$ cat config.mk
export PLATFORM = asap7
export DESIGN_NAME = pipe_controller
export DESIGN_NICKNAME = d
export VERILOG_FILES = /design/src/rtl/pipe_controller.sv
export SDC_FILE = /design/constraint.sdc
export NUM_CORES = 1
export LEC_CHECK = 0
export ABC_AREA = 1
export BUFFER_PORTS_ARGS = -buffer_cell BUFx2_ASAP7_75t_R
export CAP_MARGIN = 30
export CORE_UTILIZATION = 40
export CORNER = BC
export CTS_CLUSTER_DIAMETER = 20
export DETAILED_ROUTE_END_ITERATION = 12
export PLACE_DENSITY = 0.7
export SLEW_MARGIN = 20
export SYNTH_ARGS = -nofsm -noshare
export SYNTH_HDL_FRONTEND = slang
export SYNTH_SLANG_ARGS = --single-unit
$ cat constraint.sdc
# times in ps, capacitances in fF
create_clock -name clk -period 457 [get_ports clk]
set_input_delay 0 -clock clk [delete_from_list [all_inputs] [get_ports clk]]
set_output_delay 0 -clock clk [all_outputs]
set_load 3 [all_outputs]
$ cat src/rtl/pipe_controller.sv
// pipe_controller: ID-stage decode, EX control register, hazard/forward unit
// and syscall halt FSM for a 5-stage MIPS-style pipeline.
//
// Ports
//   clk, rst_n                    clock, async active-low reset
//   id_valid, op, funct,
//   rs, rt, rd                    instruction currently in ID
//   ex_branch_taken               branch in EX resolved taken (kills ID)
//   resume                        releases HALT
//   stall / flush                 hold PC+IF/ID / kill IF/ID (combinational)
//   ex_*                          registered EX control bundle
//   ex_fwd_a/b                    operand forward selects (01 EX/MEM, 10 MEM/WB)
//   halted                        core halted after a syscall drained
module pipe_controller #(
  parameter int REG_AW     = 5,
  parameter int ALUOP_W    = 4,
  parameter int FORWARD_EN = 1
) (
  input  logic               clk,
  input  logic               rst_n,
  input  logic               id_valid,
  input  logic [5:0]         op,
  input  logic [5:0]         funct,
  input  logic [REG_AW-1:0]  rs,
  input  logic [REG_AW-1:0]  rt,
  input  logic [REG_AW-1:0]  rd,
  input  logic               ex_branch_taken,
  input  logic               resume,
  output logic               stall,
  output logic               flush,
  output logic               ex_valid,
  output logic [ALUOP_W-1:0] ex_aluop,
  output logic               ex_reg_we,
  output logic               ex_mem_we,
  output logic               ex_mem_to_reg,
  output logic               ex_alu_src,
  output logic               ex_shift,
  output logic               ex_shift_var,
  output logic               ex_usign,
  output logic               ex_load_imm,
  output logic               ex_store_half,
  output logic               ex_jal,
  output logic               ex_branch,
  output logic               ex_equ,
  output logic [REG_AW-1:0]  ex_wdst,
  output logic [1:0]         ex_fwd_a,
  output logic [1:0]         ex_fwd_b,
  output logic               halted
);
  localparam logic [5:0] OP_R = 6'h00, OP_J = 6'h02, OP_JAL = 6'h03, OP_BEQ = 6'h04,
    OP_BNE = 6'h05, OP_ADDIU = 6'h09, OP_SLTI = 6'h0a, OP_ANDI = 6'h0c, OP_ORI = 6'h0d,
    OP_LUI = 6'h0f, OP_LW = 6'h23, OP_SH = 6'h29, OP_SW = 6'h2b;
  localparam logic [5:0] F_SLL = 6'h00, F_SRL = 6'h02, F_SRA = 6'h03, F_SLLV = 6'h04,
    F_SRAV = 6'h07, F_JR = 6'h08, F_SYSCALL = 6'h0c, F_ADDU = 6'h21, F_SUB = 6'h22,
    F_AND = 6'h24, F_OR = 6'h25, F_NOR = 6'h27, F_SLT = 6'h2a, F_SLTU = 6'h2b;

  typedef struct packed {
    logic [ALUOP_W-1:0] aluop;
    logic reg_we, mem_we, mem_to_reg, alu_src, shift, shift_var;
    logic usign, load_imm, store_half, jal, branch, equ;
    logic [REG_AW-1:0] wdst;
  } ctrl_t;

  typedef enum logic [1:0] {RUN, DRAIN, HALT} state_t;

  ctrl_t dec, ex_q;
  logic [3:0] alu4;
  logic is_r, is_jr, is_syscall, is_jump, uses_rs, uses_rt;
  logic rs_used, rt_used, ex_hit_rs, ex_hit_rt, mem_hit_rs, mem_hit_rt;
  logic load_use, raw, haz, issue;
  logic [1:0] fwd_a_d, fwd_b_d;
  state_t state;
  logic drain_cnt;
  logic ex_valid_q, mem_valid, mem_reg_we, mem_to_reg;
  logic [REG_AW-1:0] mem_wdst;

  // ---------------- decode ----------------
  always_comb begin
    dec        = '0;
    alu4       = 4'b0101;  // add is the default (add/addu/addi/addiu/lw/sw/j/jal/jr/syscall)
    is_r       = (op == OP_R);
    is_jr      = is_r && (funct == F_JR);
    is_syscall = is_r && (funct == F_SYSCALL);
    if (is_r) begin
      case (funct)
        F_SLL, F_SLLV: alu4 = 4'b0000;
        F_SRA, F_SRAV: alu4 = 4'b0001;
        F_SRL:         alu4 = 4'b0010;
        F_SUB:         alu4 = 4'b0110;
        F_AND:         alu4 = 4'b0111;
        F_OR:          alu4 = 4'b1000;
        F_NOR:         alu4 = 4'b1010;
        F_SLT:         alu4 = 4'b1011;
        F_SLTU:        alu4 = 4'b1100;
        default:       alu4 = 4'b0101;
      endcase
    end else begin
      case (op)
        OP_ANDI: alu4 = 4'b0111;
        OP_ORI:  alu4 = 4'b1000;
        OP_SLTI: alu4 = 4'b1011;
        default: alu4 = 4'b0101;
      endcase
    end
    dec.aluop      = ALUOP_W'(alu4);
    dec.reg_we     = !(op == OP_SW || op == OP_SH || op == OP_BEQ || op == OP_BNE ||
                       op == OP_J || is_jr || is_syscall);
    dec.mem_we     = (op == OP_SW) || (op == OP_SH);
    dec.mem_to_reg = (op == OP_LW);
    dec.store_half = (op == OP_SH);
    dec.branch     = (op == OP_BEQ) || (op == OP_BNE);
    dec.equ        = (op == OP_BEQ);
    dec.jal        = (op == OP_JAL);
    dec.load_imm   = (op == OP_LUI);
    dec.alu_src    = !is_r && !dec.branch && (op != OP_J) && (op != OP_JAL);
    dec.shift      = is_r && (funct == F_SLL || funct == F_SRL || funct == F_SRA ||
                              funct == F_SLLV || funct == F_SRAV);
    dec.shift_var  = is_r && (funct == F_SLLV || funct == F_SRAV);
    dec.usign      = (is_r && (funct == F_ADDU || funct == F_SLTU)) || (op == OP_ADDIU);
    dec.wdst       = is_r ? rd : (op == OP_JAL) ? REG_AW'(31) : rt;
    // Immediate shifts use shamt, not rs.
    uses_rs = !(op == OP_J || op == OP_JAL || op == OP_LUI || is_syscall ||
                (is_r && (funct == F_SLL || funct == F_SRL || funct == F_SRA)));
    uses_rt = is_r || dec.mem_we || dec.branch;
    is_jump = id_valid && (op == OP_J || op == OP_JAL || is_jr);
  end

  // ---------------- hazards / forwarding ----------------
  always_comb begin
    rs_used    = id_valid && uses_rs && (rs != '0);
    rt_used    = id_valid && uses_rt && (rt != '0);
    ex_hit_rs  = ex_valid_q && ex_q.reg_we && (ex_q.wdst == rs);
    ex_hit_rt  = ex_valid_q && ex_q.reg_we && (ex_q.wdst == rt);
    mem_hit_rs = mem_valid && mem_reg_we && (mem_wdst == rs);
    mem_hit_rt = mem_valid && mem_reg_we && (mem_wdst == rt);
    load_use   = ex_valid_q && ex_q.mem_to_reg &&
                 ((rs_used && ex_q.wdst == rs) || (rt_used && ex_q.wdst == rt));
    raw        = (rs_used && (ex_hit_rs || mem_hit_rs)) || (rt_used && (ex_hit_rt || mem_hit_rt));
    haz        = (FORWARD_EN != 0) ? load_use : raw;
    // A taken branch kills ID, so nothing in ID can be worth waiting for.
    stall      = !ex_branch_taken && (haz || state != RUN);
    // A stalled jump stays in IF/ID; flushing would kill the jump itself.
    flush      = ex_branch_taken || (is_jump && !stall);
    issue      = id_valid && !stall && !ex_branch_taken;
    fwd_a_d    = 2'b00;
    fwd_b_d    = 2'b00;
    if (FORWARD_EN != 0) begin
      if (rs_used) fwd_a_d = ex_hit_rs ? 2'b01 : mem_hit_rs ? 2'b10 : 2'b00;
      if (rt_used) fwd_b_d = ex_hit_rt ? 2'b01 : mem_hit_rt ? 2'b10 : 2'b00;
    end
  end

  // ---------------- EX/MEM registers + halt FSM ----------------
  always_ff @(posedge clk or negedge rst_n) begin
    if (!rst_n) begin
      ex_q       <= '0;
      ex_valid_q <= 1'b0;
      ex_fwd_a   <= 2'b00;
      ex_fwd_b   <= 2'b00;
      mem_valid  <= 1'b0;
      mem_reg_we <= 1'b0;
      mem_wdst   <= '0;
      mem_to_reg <= 1'b0;
      state      <= RUN;
      drain_cnt  <= 1'b0;
      halted     <= 1'b0;
    end else begin
      mem_valid  <= ex_valid_q;
      mem_reg_we <= ex_q.reg_we;
      mem_wdst   <= ex_q.wdst;
      mem_to_reg <= ex_q.mem_to_reg;
      if (issue) begin
        ex_q       <= dec;
        ex_valid_q <= 1'b1;
        ex_fwd_a   <= fwd_a_d;
        ex_fwd_b   <= fwd_b_d;
      end else begin
        // Whole bundle cleared so a bubble never looks like a load or writer.
        ex_q       <= '0;
        ex_valid_q <= 1'b0;
        ex_fwd_a   <= 2'b00;
        ex_fwd_b   <= 2'b00;
      end
      case (state)
        RUN: if (issue && is_syscall) begin
          state     <= DRAIN;
          drain_cnt <= 1'b0;
        end
        DRAIN: if (drain_cnt) begin
          state  <= HALT;
          halted <= 1'b1;
        end else begin
          drain_cnt <= 1'b1;
        end
        HALT: if (resume) begin
          state  <= RUN;
          halted <= 1'b0;
        end
        default: state <= RUN;
      endcase
    end
  end

  // MEM-stage load flag is carried for the datapath's benefit only.
  logic unused_mem_to_reg;
  assign unused_mem_to_reg = mem_to_reg;

  assign ex_valid      = ex_valid_q;
  assign ex_aluop      = ex_q.aluop;
  assign ex_reg_we     = ex_q.reg_we;
  assign ex_mem_we     = ex_q.mem_we;
  assign ex_mem_to_reg = ex_q.mem_to_reg;
  assign ex_alu_src    = ex_q.alu_src;
  assign ex_shift      = ex_q.shift;
  assign ex_shift_var  = ex_q.shift_var;
  assign ex_usign      = ex_q.usign;
  assign ex_load_imm   = ex_q.load_imm;
  assign ex_store_half = ex_q.store_half;
  assign ex_jal        = ex_q.jal;
  assign ex_branch     = ex_q.branch;
  assign ex_equ        = ex_q.equ;
  assign ex_wdst       = ex_q.wdst;
endmodule
# Yosys cells after proc, flatten, opt, wreduce, memory -nomap -nowiden
# Index checks and enable logic that the tools add are counted.
[word_totals] reg_bits=37 input_bits=32 word_cells=155 out_inout_bits=29
[classes] eq_ne=36 n_reduce_logical=72 n_mux=24
[op_table] cell="6-bit == test, second input constant" count=10
[op_table] cell="6-bit by 4-bit == test with 1-bit output, second input constant" count=7
[op_table] cell="4-bit one-hot mux with 9 select lines" count=1
[op_table] cell="1-bit logical AND" count=29
[op_table] cell="6-bit by 2-bit == test with 1-bit output, second input constant" count=4
[op_table] cell="6-bit by 3-bit == test with 1-bit output, second input constant" count=4
[op_table] cell="1-bit logical OR" count=24
[op_table] cell="2-bit 2-to-1 mux" count=11
[op_table] cell="21-bit 2-to-1 mux" count=1
[op_table] cell="5-bit == test" count=4
[op_table] cell="6-bit logical NOT" count=2
[op_table] cell="6-bit by 2-bit inequality test with 1-bit output, second input constant" count=2
[op_table] cell="4-bit one-hot mux with 3 select lines" count=1
[op_table] cell="5-bit 2-to-1 mux" count=2
[op_table] cell="5-bit nonzero test" count=2
[op_table] cell="1-bit logical NOT" count=6
[op_table] cell="2-bit inequality test, second input constant" count=3
[op_table] cell="2-bit one-hot mux with 3 select lines" count=1
[op_table] cell="3-bit AND reduction" count=2
[op_table] cell="2-bit nonzero test" count=3
[op_table] cell="1-bit 2-to-1 mux" count=4
[op_table] cell="4-bit 2-to-1 mux" count=1
[op_table] cell="1-bit one-hot mux with 2 select lines" count=2
[op_table] cell="2-bit OR reduction" count=2
[op_table] cell="other kinds (4)" count=4

# Logic depth before layout (Yosys ltp)
# Gate-level depths: netlist (run 1).
[logic_depth] ltp_word=19 ltp_mapped=12 mapped_depth_nobuf=11

# Worst setup path after synthesis (run 1)
# No wires, ideal clock.
[synth_timing] path_type="reg-to-reg" from="reg ex_q (netlist bit ex_wdst[2])" to="reg ex_q (netlist bit ex_wdst[0])" path_buffers=1 setup_time_ps=15.0 t_arrival_ps=190.3 t_required_ps=442.0 setup_slack_ps=251.6 period_less_slack_ps=205.4 path_stages_with_launch=11 cell_sequence="DFFASRHQNx1 XOR2x2 AND3x1 NAND2x1 INVx1 NAND2x1 OAI21x1 AOI21x1 NAND3x2 BUFx12f AOI21x1"
[synth_via] elab_chain_cells=10 elab_cells_between_ends=12 classes_between="eq/ne (2); mux (1); reduce/logical (9)"
[synth_lines] element="from (decl)" line="66" rtl="ctrl_t dec, ex_q;"
[synth_lines] element="from (signal assigned)" line="156" rtl="ex_q <= '0;"
[synth_lines] element="from (signal assigned)" line="173" rtl="ex_q <= dec;"
[synth_lines] element="from (signal assigned)" line="179" rtl="ex_q <= '0;"
[synth_lines] element="5-bit == test" line="137" rtl="((rs_used && ex_q.wdst == rs) || (rt_used && ex_q.wdst == rt));"
[synth_lines] element="1-bit logical AND" line="137"
[synth_lines] element="1-bit logical OR (*)" line="137"
[synth_lines] element="1-bit logical AND (*)" line="136" rtl="load_use = ex_valid_q && ex_q.mem_to_reg &&"
[synth_lines] element="1-bit logical OR (*)" line="141" rtl="stall = !ex_branch_taken && (haz || state != RUN);"
[synth_lines] element="1-bit logical AND (*)" line="141"
[synth_lines] element="1-bit logical NOT (*)" line="144" rtl="issue = id_valid && !stall && !ex_branch_taken;"
[synth_lines] element="1-bit logical AND (*) (2 in series)" line="144"
[synth_lines] element="21-bit 2-to-1 mux (*)" line="172" rtl="if (issue) begin"
# Mark *: on every way between the ends. The rest lies on a longest branch, timed or not.
# A chain may end at the register's enable or synchronous reset.

# Final worst setup path (run 1)
[layout_timing] from="reg ex_q (netlist bit ex_wdst[2])" to="reg drain_cnt"
[layout_via] elab_chain_cells=12 elab_cells_between_ends=14 classes_between="eq/ne (3); reduce/logical (11)"
[layout_lines] element="5-bit == test" line="137"
[layout_lines] element="1-bit logical AND" line="137"
[layout_lines] element="1-bit logical OR (*)" line="137"
[layout_lines] element="1-bit logical AND (*)" line="136"
[layout_lines] element="1-bit logical OR (*)" line="141"
[layout_lines] element="1-bit logical AND (*)" line="141"
[layout_lines] element="1-bit logical NOT (*)" line="144"
[layout_lines] element="1-bit logical AND (*) (2 in series)" line="144"
[layout_lines] element="1-bit logical AND (*)" line="185" rtl="RUN: if (issue && is_syscall) begin"
[layout_lines] element="2-bit inequality test (no source line) (*)"
[layout_lines] element="2-bit AND reduction (no source line) (*)"
[layout_lines] element="to (signal assigned)" line="165" rtl="drain_cnt <= 1'b0;"
[layout_lines] element="to (signal assigned)" line="187" rtl="drain_cnt <= 1'b0;"
[layout_lines] element="to (signal assigned)" line="193" rtl="drain_cnt <= 1'b1;"
[layout_lines] element="to (decl)" line="73" rtl="logic drain_cnt;"
# Marks and branches as above.

==> results.tsv, run 1 <==
stage	metric	value	unit
sta	Slew HR	0.626	
critical_path	Slowest cell on crit path	DFFASRHQNx1	
place	HPWL after DPL	580	microns
synthesis	post-synth cell types	36	
critical_path	R2R Path Start	ex_wdst[2]	
final_layout	fin nets	446	
sta	pins over their slew limit	0	
critical_path	CP bufs+invs	1	
floorplan	Die X	11.7	microns
sta	max frequency	4100	MHz
floorplan	Top Ports	61	
pwr	worst vdd ir	1630	uV
sta	min Tclk post-route	244	ps
sta	fin crit share	0.533	
sta	RSZ-0062 raised after global routing	no	
routing	Detailed Routing Iterations Pass 1	2	
sta	WHS	1.51	ps
global_route	GR Util All Layers	0.0655	
place	dpl ws	219	ps
clock_network	clk sink count	37	
floorplan	Die Height	11.7	microns
critical_path	arrival time at the worst endpoint	269	ps
critical_path	CP Class	reg -> reg	
pwr	Pint	150	uW
pwr	Power Density	4780	nW/um^2
critical_path	crit end category	register	
clock_network	clk buf depth	2	
routing	final wirelength	702	microns
place	GP Congestion	0.547	
clock_network	clock root buffer	BUFx2	
critical_path	startpoint types	register	
global_route	GRT overflow	0	
critical_path	worst-path cell chain	XOR2x2, AND3x1, NAND2x1, INVx1, NAND2x1, OAI21x1, AOI21x1, NAND3x2, NOR2x1, OAI21x1	
final_layout	non-filler cells, final	485	
synthesis	Syn Std Cell Area	37.6	sq um
synthesis	Synth Area per Inst	0.134	sq um
critical_path	slowest stage delay, CP	54	ps
synthesis	area leader, netlist	DFFASRHQNx1	
final_layout	most frequent cells in the layout	101 x BUFx2, 63 x INVx1, 37 x DFFASRHQNx1, 37 x TIEHIx1, 25 x NOR2x1	
sta	setup_tns	0	ps
pwr	sequential share of power	0.343	
floorplan	Site Rows	35	
final_layout	P&R area growth vs syn	28.5	%
critical_path	crit path max fanout	16	
pwr	Sw Ratio	0.349	
floorplan	Core ar.	90.8	sq um
floorplan	die area	137	sq um
pwr	clock share of power	0.382	
sta	Final Hold Viols	0	
synthesis	Seq/Total Area, Yosys	0.373	
synthesis	Synth area leaders	DFFASRHQNx1 37%, INVx1 7.3%, XOR2x2 6.8%, NOR2x1 5.8%, NAND2x1 5.4%	
routing	DRT iter0 DRCs	35	
clock_network	clock network latency to the later pin of the worst-skew pair	39	ps
final_layout	Antenna Cells	0	
critical_path	Worst Reg2Reg Path Length in Cells	10	
sta	Slew @ Worst Pin	120	ps
pwr	Switch Pwr	80.5	uW
global_route	number of global-route vias before repair	2672	
routing	Vias per Instance	5.51	
sta	Setup Viol. Count Final	0	
global_route	first-pass GRT wire length	1170	microns
global_route	pin count of the biggest net entering global routing	38	
critical_path	setup slack, reg-to-reg	213	ps
place	I/O Buffers	60	
pwr	Overall Power	231	uW
synthesis	Gate Count Post-Synth	281	
synthesis	ys flop type	DFFASRHQNx1	
synthesis	Synth top area share	0.373	
sta	final setup margin	213	ps
clock_network	H-tree level count	2	
clock_network	CTS Buf Count	5	
floorplan	initial core utilization	0.414	
run_status	outcome	finished, final reports clean	
sta	Worst Skew	3.64	ps
synthesis	ys async rst share	1.00	
pwr	Gate power share	0.275	
critical_path	critical path required time	482	ps
routing	Post-DRT Antenna Nets	0	
clock_network	TritonCTS clock tree	built	
clock_network	clk slew on worst S/H paths	26	ps
worst_hold_path	worst hold path type	in -> async	
critical_path	reg-to-reg critical path endpoint	drain_cnt	
synthesis	Seq cells post-synth	37	
routing	WL/cell	1.45	microns
pwr	Leak	0.0251	uW
routing	Vias	2670	
place	placed insts	441	
run	max_cap viols	0	
synthesis	Synthesis Warnings	1	
routing	DRC violations left	0	
critical_path	Crit path max-delay family	simple AND/OR/NAND/NOR gates	
clock_network	cts repair resizes	0	
final_layout	share of cells above drive strength 1	0.386	
final_layout	leading cell type in the layout, fill and taps excluded	BUFx2	
-- cell type report --
cell class | instances | area [sq um]
clock buffer | 7 | 0.831
clock inverter | 1 | 0.0875
fill | 493 | 42.5
inverter | 66 | 2.95
multi-input combinational | 171 | 19.7
sequential | 37 | 14.0
tap | 70 | 2.04
tie | 37 | 1.62
timing repair buffer | 96 | 7.00
-- power groups by stage --
stage | clock network [uW] | registers, uW | logic [uW]
global route | 93.5 | 79.4 | 66.6
global placement | 0 | 81.6 | 57.8
floorplan | 0 | 81.4 | 42.3
CTS | 89.6 | 79.2 | 63.6
finish | 88.2 | 79.2 | 63.6
detailed placement | 0 | 81.6 | 58.2
-- metal layers --
| layer | vias to the layer above | track usage | wire (microns) |
|---|---|---|---|
| M1 | 1095 | - | - |
| M2 | 1413 | 0.138 | 255 |
| M3 | 116 | 0.138 | 356 |
| M4 | 46 | 0.0159 | 47 |
| M5 | 0 | 0.0271 | 43 |
| M6 | 0 | 0 | 0 |
| M7 | - | 0 | 0 |
-- Yosys cell counts, drive strengths merged (6+ instances only) --
library cell and count:
INV 66, DFFASRHQN 37, NOR2 37, NAND2 26
AND3 17, XOR2 16, AOI21 15, AND2 9
AO21 8, NAND3 7, OAI21 7, BUF 6
-- kinds of logic after synthesis --
logic type                after synthesis  share of synthesized area
and+or+nand+nor                       112                      0.323
buffers and inverters                  72                      0.100
AOI/OAI and AO/OA                      39                      0.117
DFF                                    37                      0.373
xor gates and xnor gates               20                     0.0854
other                                   1                    0.00116
-- worst register-to-register path: stages, from the launching register on --
cell and delay, ps:
DFFASRHQNx1 54, XOR2x2 29, AND3x1 19, NAND2x1 9
INVx1 11, NAND2x1 9, OAI21x1 8, AOI21x1 15
NAND3x2 46, NOR2x1 20, OAI21x1 11
-- how the worst max path moves through the flow --
stage / start / end / cells after the start / slack [ps]
floorplan: ex_wdst[2] / ex_wdst[0] / 10 / 252
global placement: ex_wdst[2] / drain_cnt / 10 / 222
detailed placement: ex_wdst[2] / drain_cnt / 10 / 219
CTS: ex_wdst[2] / drain_cnt / 10 / 213
global route: ex_wdst[4] / drain_cnt / 10 / 203
finish: ex_wdst[2] / drain_cnt / 10 / 213
-- what timing repair did --
item / 4_1_cts / 5_1_grt
endpoints found under the hold margin: 56 / 0
hold buffers: 36 / 0
setup endpoints to repair: 0 / 0
setup buffers: 0 / 0
-- per-stage QoR --
stage	cell area, sq um	utilization
after detailed placement	44.7	0.493
after global placement	44.7	0.493
after global routing	48.3	0.532
after CTS	48.3	0.532
final	48.3	0.532
after floorplan	39.1	-
(Power assumes the default switching activity.)
==> inputs of run 2 (changes only) <==
Settings changed: PLACE_DENSITY 0.7 to 0.72.
Clock period 457 ps to 200 ps, I/O delays scaled along.
==> run 2 against run 1 <==
  * The run now ends with setup timing unresolved
  * Via count rose by 4.5%
  * Design area grew 4.4%
  * Critical endpoint is now stall
  * Hold slack got worse by 1.2 ps
  * Utilization is 2.4 points higher
  * Cell count increased by 4.3%
  * Clock power is 83% higher
  * Register-to-register slack lost 240 ps
==> results.tsv, run 2 (synthesis gave the netlist of run 1 again) <==
stage	metric	value	unit
run_status	outcome	complete, but fails checks	
run_status	failing checks	setup timing	
critical_path	crit path to	stall	
floorplan	Site Rows	35	
sta	fin crit share	1.13	
final_layout	Fill cells	486	
critical_path	arrival time at the worst endpoint	225	ps
critical_path	CP startpoint	ex_wdst[4]	
pwr	Switch Pwr	190	uW
routing	final wirelength	750	microns
critical_path	critical path required time	200	ps
routing	M3 WL	399	microns
critical_path	crit path max fanout	3	
routing	WL/cell	1.48	microns
pwr	Gate power share	0.316	
critical_path	R2R Path Start	ex_wdst[4]	
final_layout	multi-input logic area	20.1	sq um
sta	setup_tns	-488	ps
clock_network	clock root buffer	BUFx2	
critical_path	startpoint types	register	
final_layout	fin nets	467	
worst_hold_path	worst hold path type	in -> async	
routing	DRT iter0 DRCs	30	
clock_network	CTS Buf Count	5	
sta	WHS	0.291	ps
pwr	Power Density	9920	nW/um^2
floorplan	Die X	11.7	microns
floorplan	Core ar.	90.8	sq um
pwr	sequential share of power	0.361	
clock_network	clk sink count	37	
floorplan	Die Height	11.7	microns
pwr	Sw Ratio	0.380	
sta	Setup Viol. Count Final	30	
routing	Vias	2791	
routing	M2 Routed Length	255	microns
sta	Slew HR	0.625	
clock_network	clock network latency to the later pin of the worst-skew pair	39	ps
place	GP Congestion	0.543	
global_route	first-pass GRT wire length	1270	microns
pwr	Overall Power	500	uW
floorplan	Top Ports	61	
pwr	worst vdd ir	2630	uV
final_layout	P&R area growth vs syn	34.2	%
run	max_cap viols	0	
sta	pins over their slew limit	0	
critical_path	reg-to-reg critical path endpoint	ex_aluop[0]	
critical_path	slowest stage delay, CP	54	ps
sta	final setup margin	-25.3	ps
sta	RSZ-0062 raised after global routing	yes	
clock_network	TritonCTS clock tree	built	
sta	Worst Skew	3.57	ps
sta	min Tclk post-route	225	ps
place	dpl cell area	45.7	sq um
place	I/O Buffers	60	
final_layout	register area	14.0	sq um
pwr	Pint	310	uW
routing	uppermost layer routed	M5	
critical_path	Slowest cell on crit path	DFFASRHQNx1	
final_layout	most frequent cells in the layout	105 x BUFx2, 63 x INVx1, 37 x DFFASRHQNx1, 37 x TIEHIx1, 23 x NOR2x1	
routing	routed wl M4	55	microns
sta	max frequency	4440	MHz
global_route	number of global-route vias before repair	2848	
routing	Detailed Routing Iterations Pass 1	2	
final_layout	leading cell type in the layout, fill and taps excluded	BUFx2	
floorplan	initial core utilization	0.414	
routing	Post-DRT Antenna Nets	0	
global_route	GRT overflow	0	
sta	Final Hold Viols	0	
global_route	GR Util All Layers	0.0710	
final_layout	share of cells above drive strength 1	0.424	
critical_path	setup slack, reg-to-reg	-22	ps
pwr	Leak	0.0274	uW
critical_path	Worst Reg2Reg Path Length in Cells	11	
clock_network	H-tree level count	2	
final_layout	Final Cell Area	50.4	sq um
routing	DRC violations left	0	
critical_path	CP Class	reg -> out	
global_route	pin count of the biggest net entering global routing	38	
floorplan	die area	137	sq um
routing	Vias per Instance	5.52	
place	HPWL after DPL	590	microns
final_layout	Antenna Cells	0	
critical_path	worst-path cell chain	XOR2x2, AND3x1, NAND2x1, INVx1, NAND2x1, OAI21x1, AOI21x1, BUFx3, NOR2x1, BUFx3	
clock_network	clk buf depth	2	
sta	Slew @ Worst Pin	120	ps
clock_network	clk slew on worst S/H paths	27	ps
pwr	clock share of power	0.323	
critical_path	crit end category	output pin	
[run 2: timing repair]
action,4_1_cts,5_1_grt
setup buffers,3,1
pin swaps,12,4
endpoints found under the setup margin,22,30
hold buffers,41,1
cloned,2,0
gates resized for setup,12,2
endpoints found under the hold margin,62,1
[run 2: area by class of cell]
class,count,area share
Timing Repair Buffer,117,0.179
Clock buffer,6,0.0107
Tie cell,37,0.0321
Clock inverter,2,0.00318
Inverter,66,0.0584
Sequential cell,37,0.278
Multi-Input combinational cell,171,0.398
Tap cell,70,0.0405
[run 2: critical path, delay by kind of cell (launching register included)]
| kind | cells | cell delay (ps) |
|---|---|---|
| buffers and inverters | 3 | 40 |
| flip-flops | 1 | 54 |
| XOR/XNOR | 1 | 25 |
| AND/OR/NAND/NOR | 4 | 44 |
| AO/OA/AOI/OAI | 2 | 22 |
[run 2: how the worst min path moves through the flow]
| stage | to | slack [ps] | cells after the start |
|---|---|---|---|
| after floorplan | drain_cnt | -17 | 0 |
| after global placement | ex_wdst[0] | 17 | 3 |
| after detailed placement | ex_wdst[4] | 18 | 3 |
| after CTS | ex_store_half | 0.2 | 4 |
| after global routing | ex_wdst[2] | 1 | 5 |
| final | mem_wdst[0] | 0.3 | 3 |
[run 2: per-stage QoR]
stage / utilization / setup slack (ps) / instances
3_5_place_dp: 0.503 / -6.66 / 450
6_report: 0.555 / -25.3 / 506
5_1_grt: 0.555 / -35.1 / 506
2_1_floorplan: - / -4.28 / 317
4_1_cts: 0.552 / -24.4 / 504
3_3_place_gp: 0.503 / -3.20 / 450
[run 2: power groups by stage]
stage	clock (uW)	combinational [uW]	sequential [uW]
floorplan	0	96.5	186
global placement	0	136	186
detailed placement	0	137	186
CTS	162	157	181
global route	171	166	181
finish	161	158	181
[run 2: layer usage]
metal / GRT usage / vias up
M4: 0.0218 / 40
M7: 0 / -
M2: 0.143 / 1483
M1: - / 1137
M3: 0.155 / 131
M5: 0.0237 / 0
M6: 0 / 0
==> inputs of run 3 (changes only) <==
Settings changed: ABC_AREA 1 to unset, PLACE_DENSITY 0.72 to 0.73.
==> run 3 against run 2 <==
  * Register-to-register slack got worse by 14 ps
  * Largest cell class unchanged
  * Cell count down 6.9%
  * Highest routed layer unchanged
  * Global-route usage is 0.80 points higher
  * Clock power about the same
  * Combinational power barely moved
  * Design area is 5.4% lower
  * Critical endpoint is now flush
  * Synthesized cell count down 14%
  * The flow still finishes with violations (setup timing)
  * First-iteration DRC count grew to 3.6 times the previous value
  * Largest power group unchanged
  * Non-clock buffer count grew 14
==> results.tsv, run 3 <==
stage	metric	value	unit
run_status	outcome	complete, but fails checks	
run_status	failing checks	setup timing	
pwr	Sw Ratio	0.384	
critical_path	Worst Reg2Reg Path Length in Cells	8	
routing	Detailed Routing Iterations Pass 1	4	
final_layout	Final Cell Area	47.7	sq um
pwr	Power Density	10400	nW/um^2
sta	RSZ-0062 raised after global routing	yes	
routing	M3 WL	376	microns
pwr	Switch Pwr	191	uW
routing	WL/cell	1.64	microns
sta	final setup margin	-43.6	ps
routing	M2 Routed Length	262	microns
final_layout	leading cell type in the layout, fill and taps excluded	BUFx2	
sta	setup_tns	-786	ps
final_layout	Antenna Cells	0	
sta	pins over their slew limit	0	
routing	final wirelength	773	microns
sta	Slew HR	0.618	
pwr	Pint	306	uW
place	I/O Buffers	60	
sta	Slew @ Worst Pin	122	ps
synthesis	Gate Count Post-Synth	241	
synthesis	post-synth cell types	35	
synthesis	Seq/Total Area, Yosys	0.413	
clock_network	clock network latency to the later pin of the worst-skew pair	41	ps
synthesis	ys async rst share	1.00	
critical_path	CP Class	reg -> out	
clock_network	clk buf depth	2	
global_route	GRT overflow	0	
pwr	Leak	0.0268	uW
critical_path	startpoint types	register	
routing	routed wl M4	87	microns
synthesis	ys flop type	DFFASRHQNx1	
clock_network	clk sink count	37	
global_route	number of global-route vias before repair	2757	
synthesis	Syn Std Cell Area	34.0	sq um
place	HPWL after DPL	577	microns
place	GP Congestion	0.584	
synthesis	Seq cells post-synth	37	
synthesis	area leader, netlist	DFFASRHQNx1	
floorplan	Site Rows	33	
routing	DRT iter0 DRCs	109	
clock_network	TritonCTS clock tree	built	
sta	Setup Viol. Count Final	30	
pwr	worst vdd ir	3010	uV
sta	max frequency	4100	MHz
critical_path	crit end category	output pin	
clock_network	H-tree level count	2	
final_layout	share of cells above drive strength 1	0.514	
final_layout	fin nets	436	
routing	uppermost layer routed	M5	
routing	Vias	2854	
global_route	pin count of the biggest net entering global routing	38	
critical_path	crit path max fanout	3	
pwr	sequential share of power	0.365	
synthesis	Synth top area share	0.413	
run	max_cap viols	0	
routing	DRC violations left	0	
floorplan	Core ar.	81.8	sq um
floorplan	Die X	11.2	microns
floorplan	Die Height	11.2	microns
floorplan	Top Ports	61	
global_route	GR Util All Layers	0.0790	
synthesis	Synth area leaders	DFFASRHQNx1 41%, XNOR2x2 5.7%, XOR2x2 5.7%, INVx1 5.5%, AND3x1 4.1%	
global_route	first-pass GRT wire length	1280	microns
clock_network	CTS Buf Count	5	
clock_network	clk slew on worst S/H paths	31	ps
synthesis	Synth Area per Inst	0.141	sq um
sta	Final Hold Viols	0	
place	dpl cell area	43.0	sq um
synthesis	Synthesis Warnings	1	
final_layout	P&R area growth vs syn	40.3	%
floorplan	die area	126	sq um
sta	fin crit share	1.22	
routing	Vias per Instance	6.06	
synthesis	top cells by count, synth	43 x INVx1, 37 x DFFASRHQNx1, 16 x AND3x1	
critical_path	setup slack, reg-to-reg	-36	ps
sta	Worst Skew	4.39	ps
final_layout	most frequent cells in the layout	101 x BUFx2, 43 x INVx1, 37 x DFFASRHQNx1, 37 x TIEHIx1, 33 x BUFx3	
worst_hold_path	worst hold path type	in -> reg	
critical_path	arrival time at the worst endpoint	244	ps
routing	Post-DRT Antenna Nets	0	
clock_network	clock root buffer	BUFx2	
worst_hold_path	Hold Path Cell Cnt	5	
synthesis	count leader, synth	INVx1	
floorplan	initial core utilization	0.416	
pwr	clock share of power	0.318	
critical_path	critical path required time	200	ps
sta	min Tclk post-route	244	ps
final_layout	final design utilization	0.583	
pwr	Gate power share	0.317	
-- run 3: final timing paths --
check	startpoint	to
worst min-delay path	op[4]	ex_mem_to_reg
worst min register to register	state[0]	halted
max in group asynchronous	rst_n	ex_shift
worst max register to register	ex_wdst[0]	ex_aluop[2]
worst max-delay path	ex_wdst[1]	flush
min in group asynchronous	rst_n	ex_wdst[1]
-- run 3: logic make-up (layout without fill, tap and decap cells) --
kind of cell           after synthesis  in the layout  share of synthesized area
AND/OR/NAND/NOR                     83             83                      0.247
buffers and inverters               56            184                     0.0939
AO/OA/AOI/OAI                       40             40                      0.133
flip-flops                          37             37                      0.413
XOR/XNOR                            24             24                      0.113
other                                1             37                    0.00129
-- run 3: worst max-delay path, cell delays in order (launching register included) --
cell,delay [ps]
DFFASRHQNx1,52
XNOR2x2,27
OR5x1,34
INVx1,11
AND3x2,22
BUFx3,13
AOI21x1,10
AO21x1,17
BUFx3,15
-- run 3: stage by stage --
step	std cells	hold slack, ps	total power [uW]	setup WS [ps]
floorplan	277	-16.9	281	-12.5
detailed placement	416	18.8	323	-12.5
global route	471	3.96	515	-52.5
global placement	416	18.9	322	-11.0
finish	471	4.97	497	-43.6
CTS	470	3.38	499	-44.8
-- run 3: area by class of cell --
class / count / area [sq um]
clock buffers: 5 / 0.365
clock inverters: 3 / 0.510
repair buffers: 131 / 10.2
well taps: 66 / 1.92
multi-input cells: 147 / 17.1
flip-flops and latches: 37 / 14.0
fillers: 426 / 34.1
tie cells: 37 / 1.62
inverters: 45 / 2.01
-- run 3: routing by layer --
layer | global-route usage | up-vias
M3 | 0.160 | 190
M7 | 0 | -
M4 | 0.0197 | 52
M5 | 0.0338 | 0
M1 | - | 1115
M6 | 0 | 0
M2 | 0.172 | 1497
-- run 3: timing repair --
action / 4_1_cts / 5_1_grt
hold buffers: 38 / 0
pin swaps: 20 / 6
gates resized for setup: 8 / 0
setup endpoints to repair: 27 / 30
endpoints found under the hold margin: 60 / 0
setup buffers: 5 / 3
cloned: 3 / 0
-- run 3: power groups by stage --
| stage | clock network, uW | logic [uW] | registers [uW] |
|---|---|---|---|
| 6_report | 158 | 157 | 182 |
| 2_1_floorplan | 0 | 94.1 | 187 |
| 5_1_grt | 168 | 164 | 182 |
| 3_3_place_gp | 0 | 135 | 187 |
| 4_1_cts | 161 | 156 | 182 |
| 3_5_place_dp | 0 | 136 | 188 |
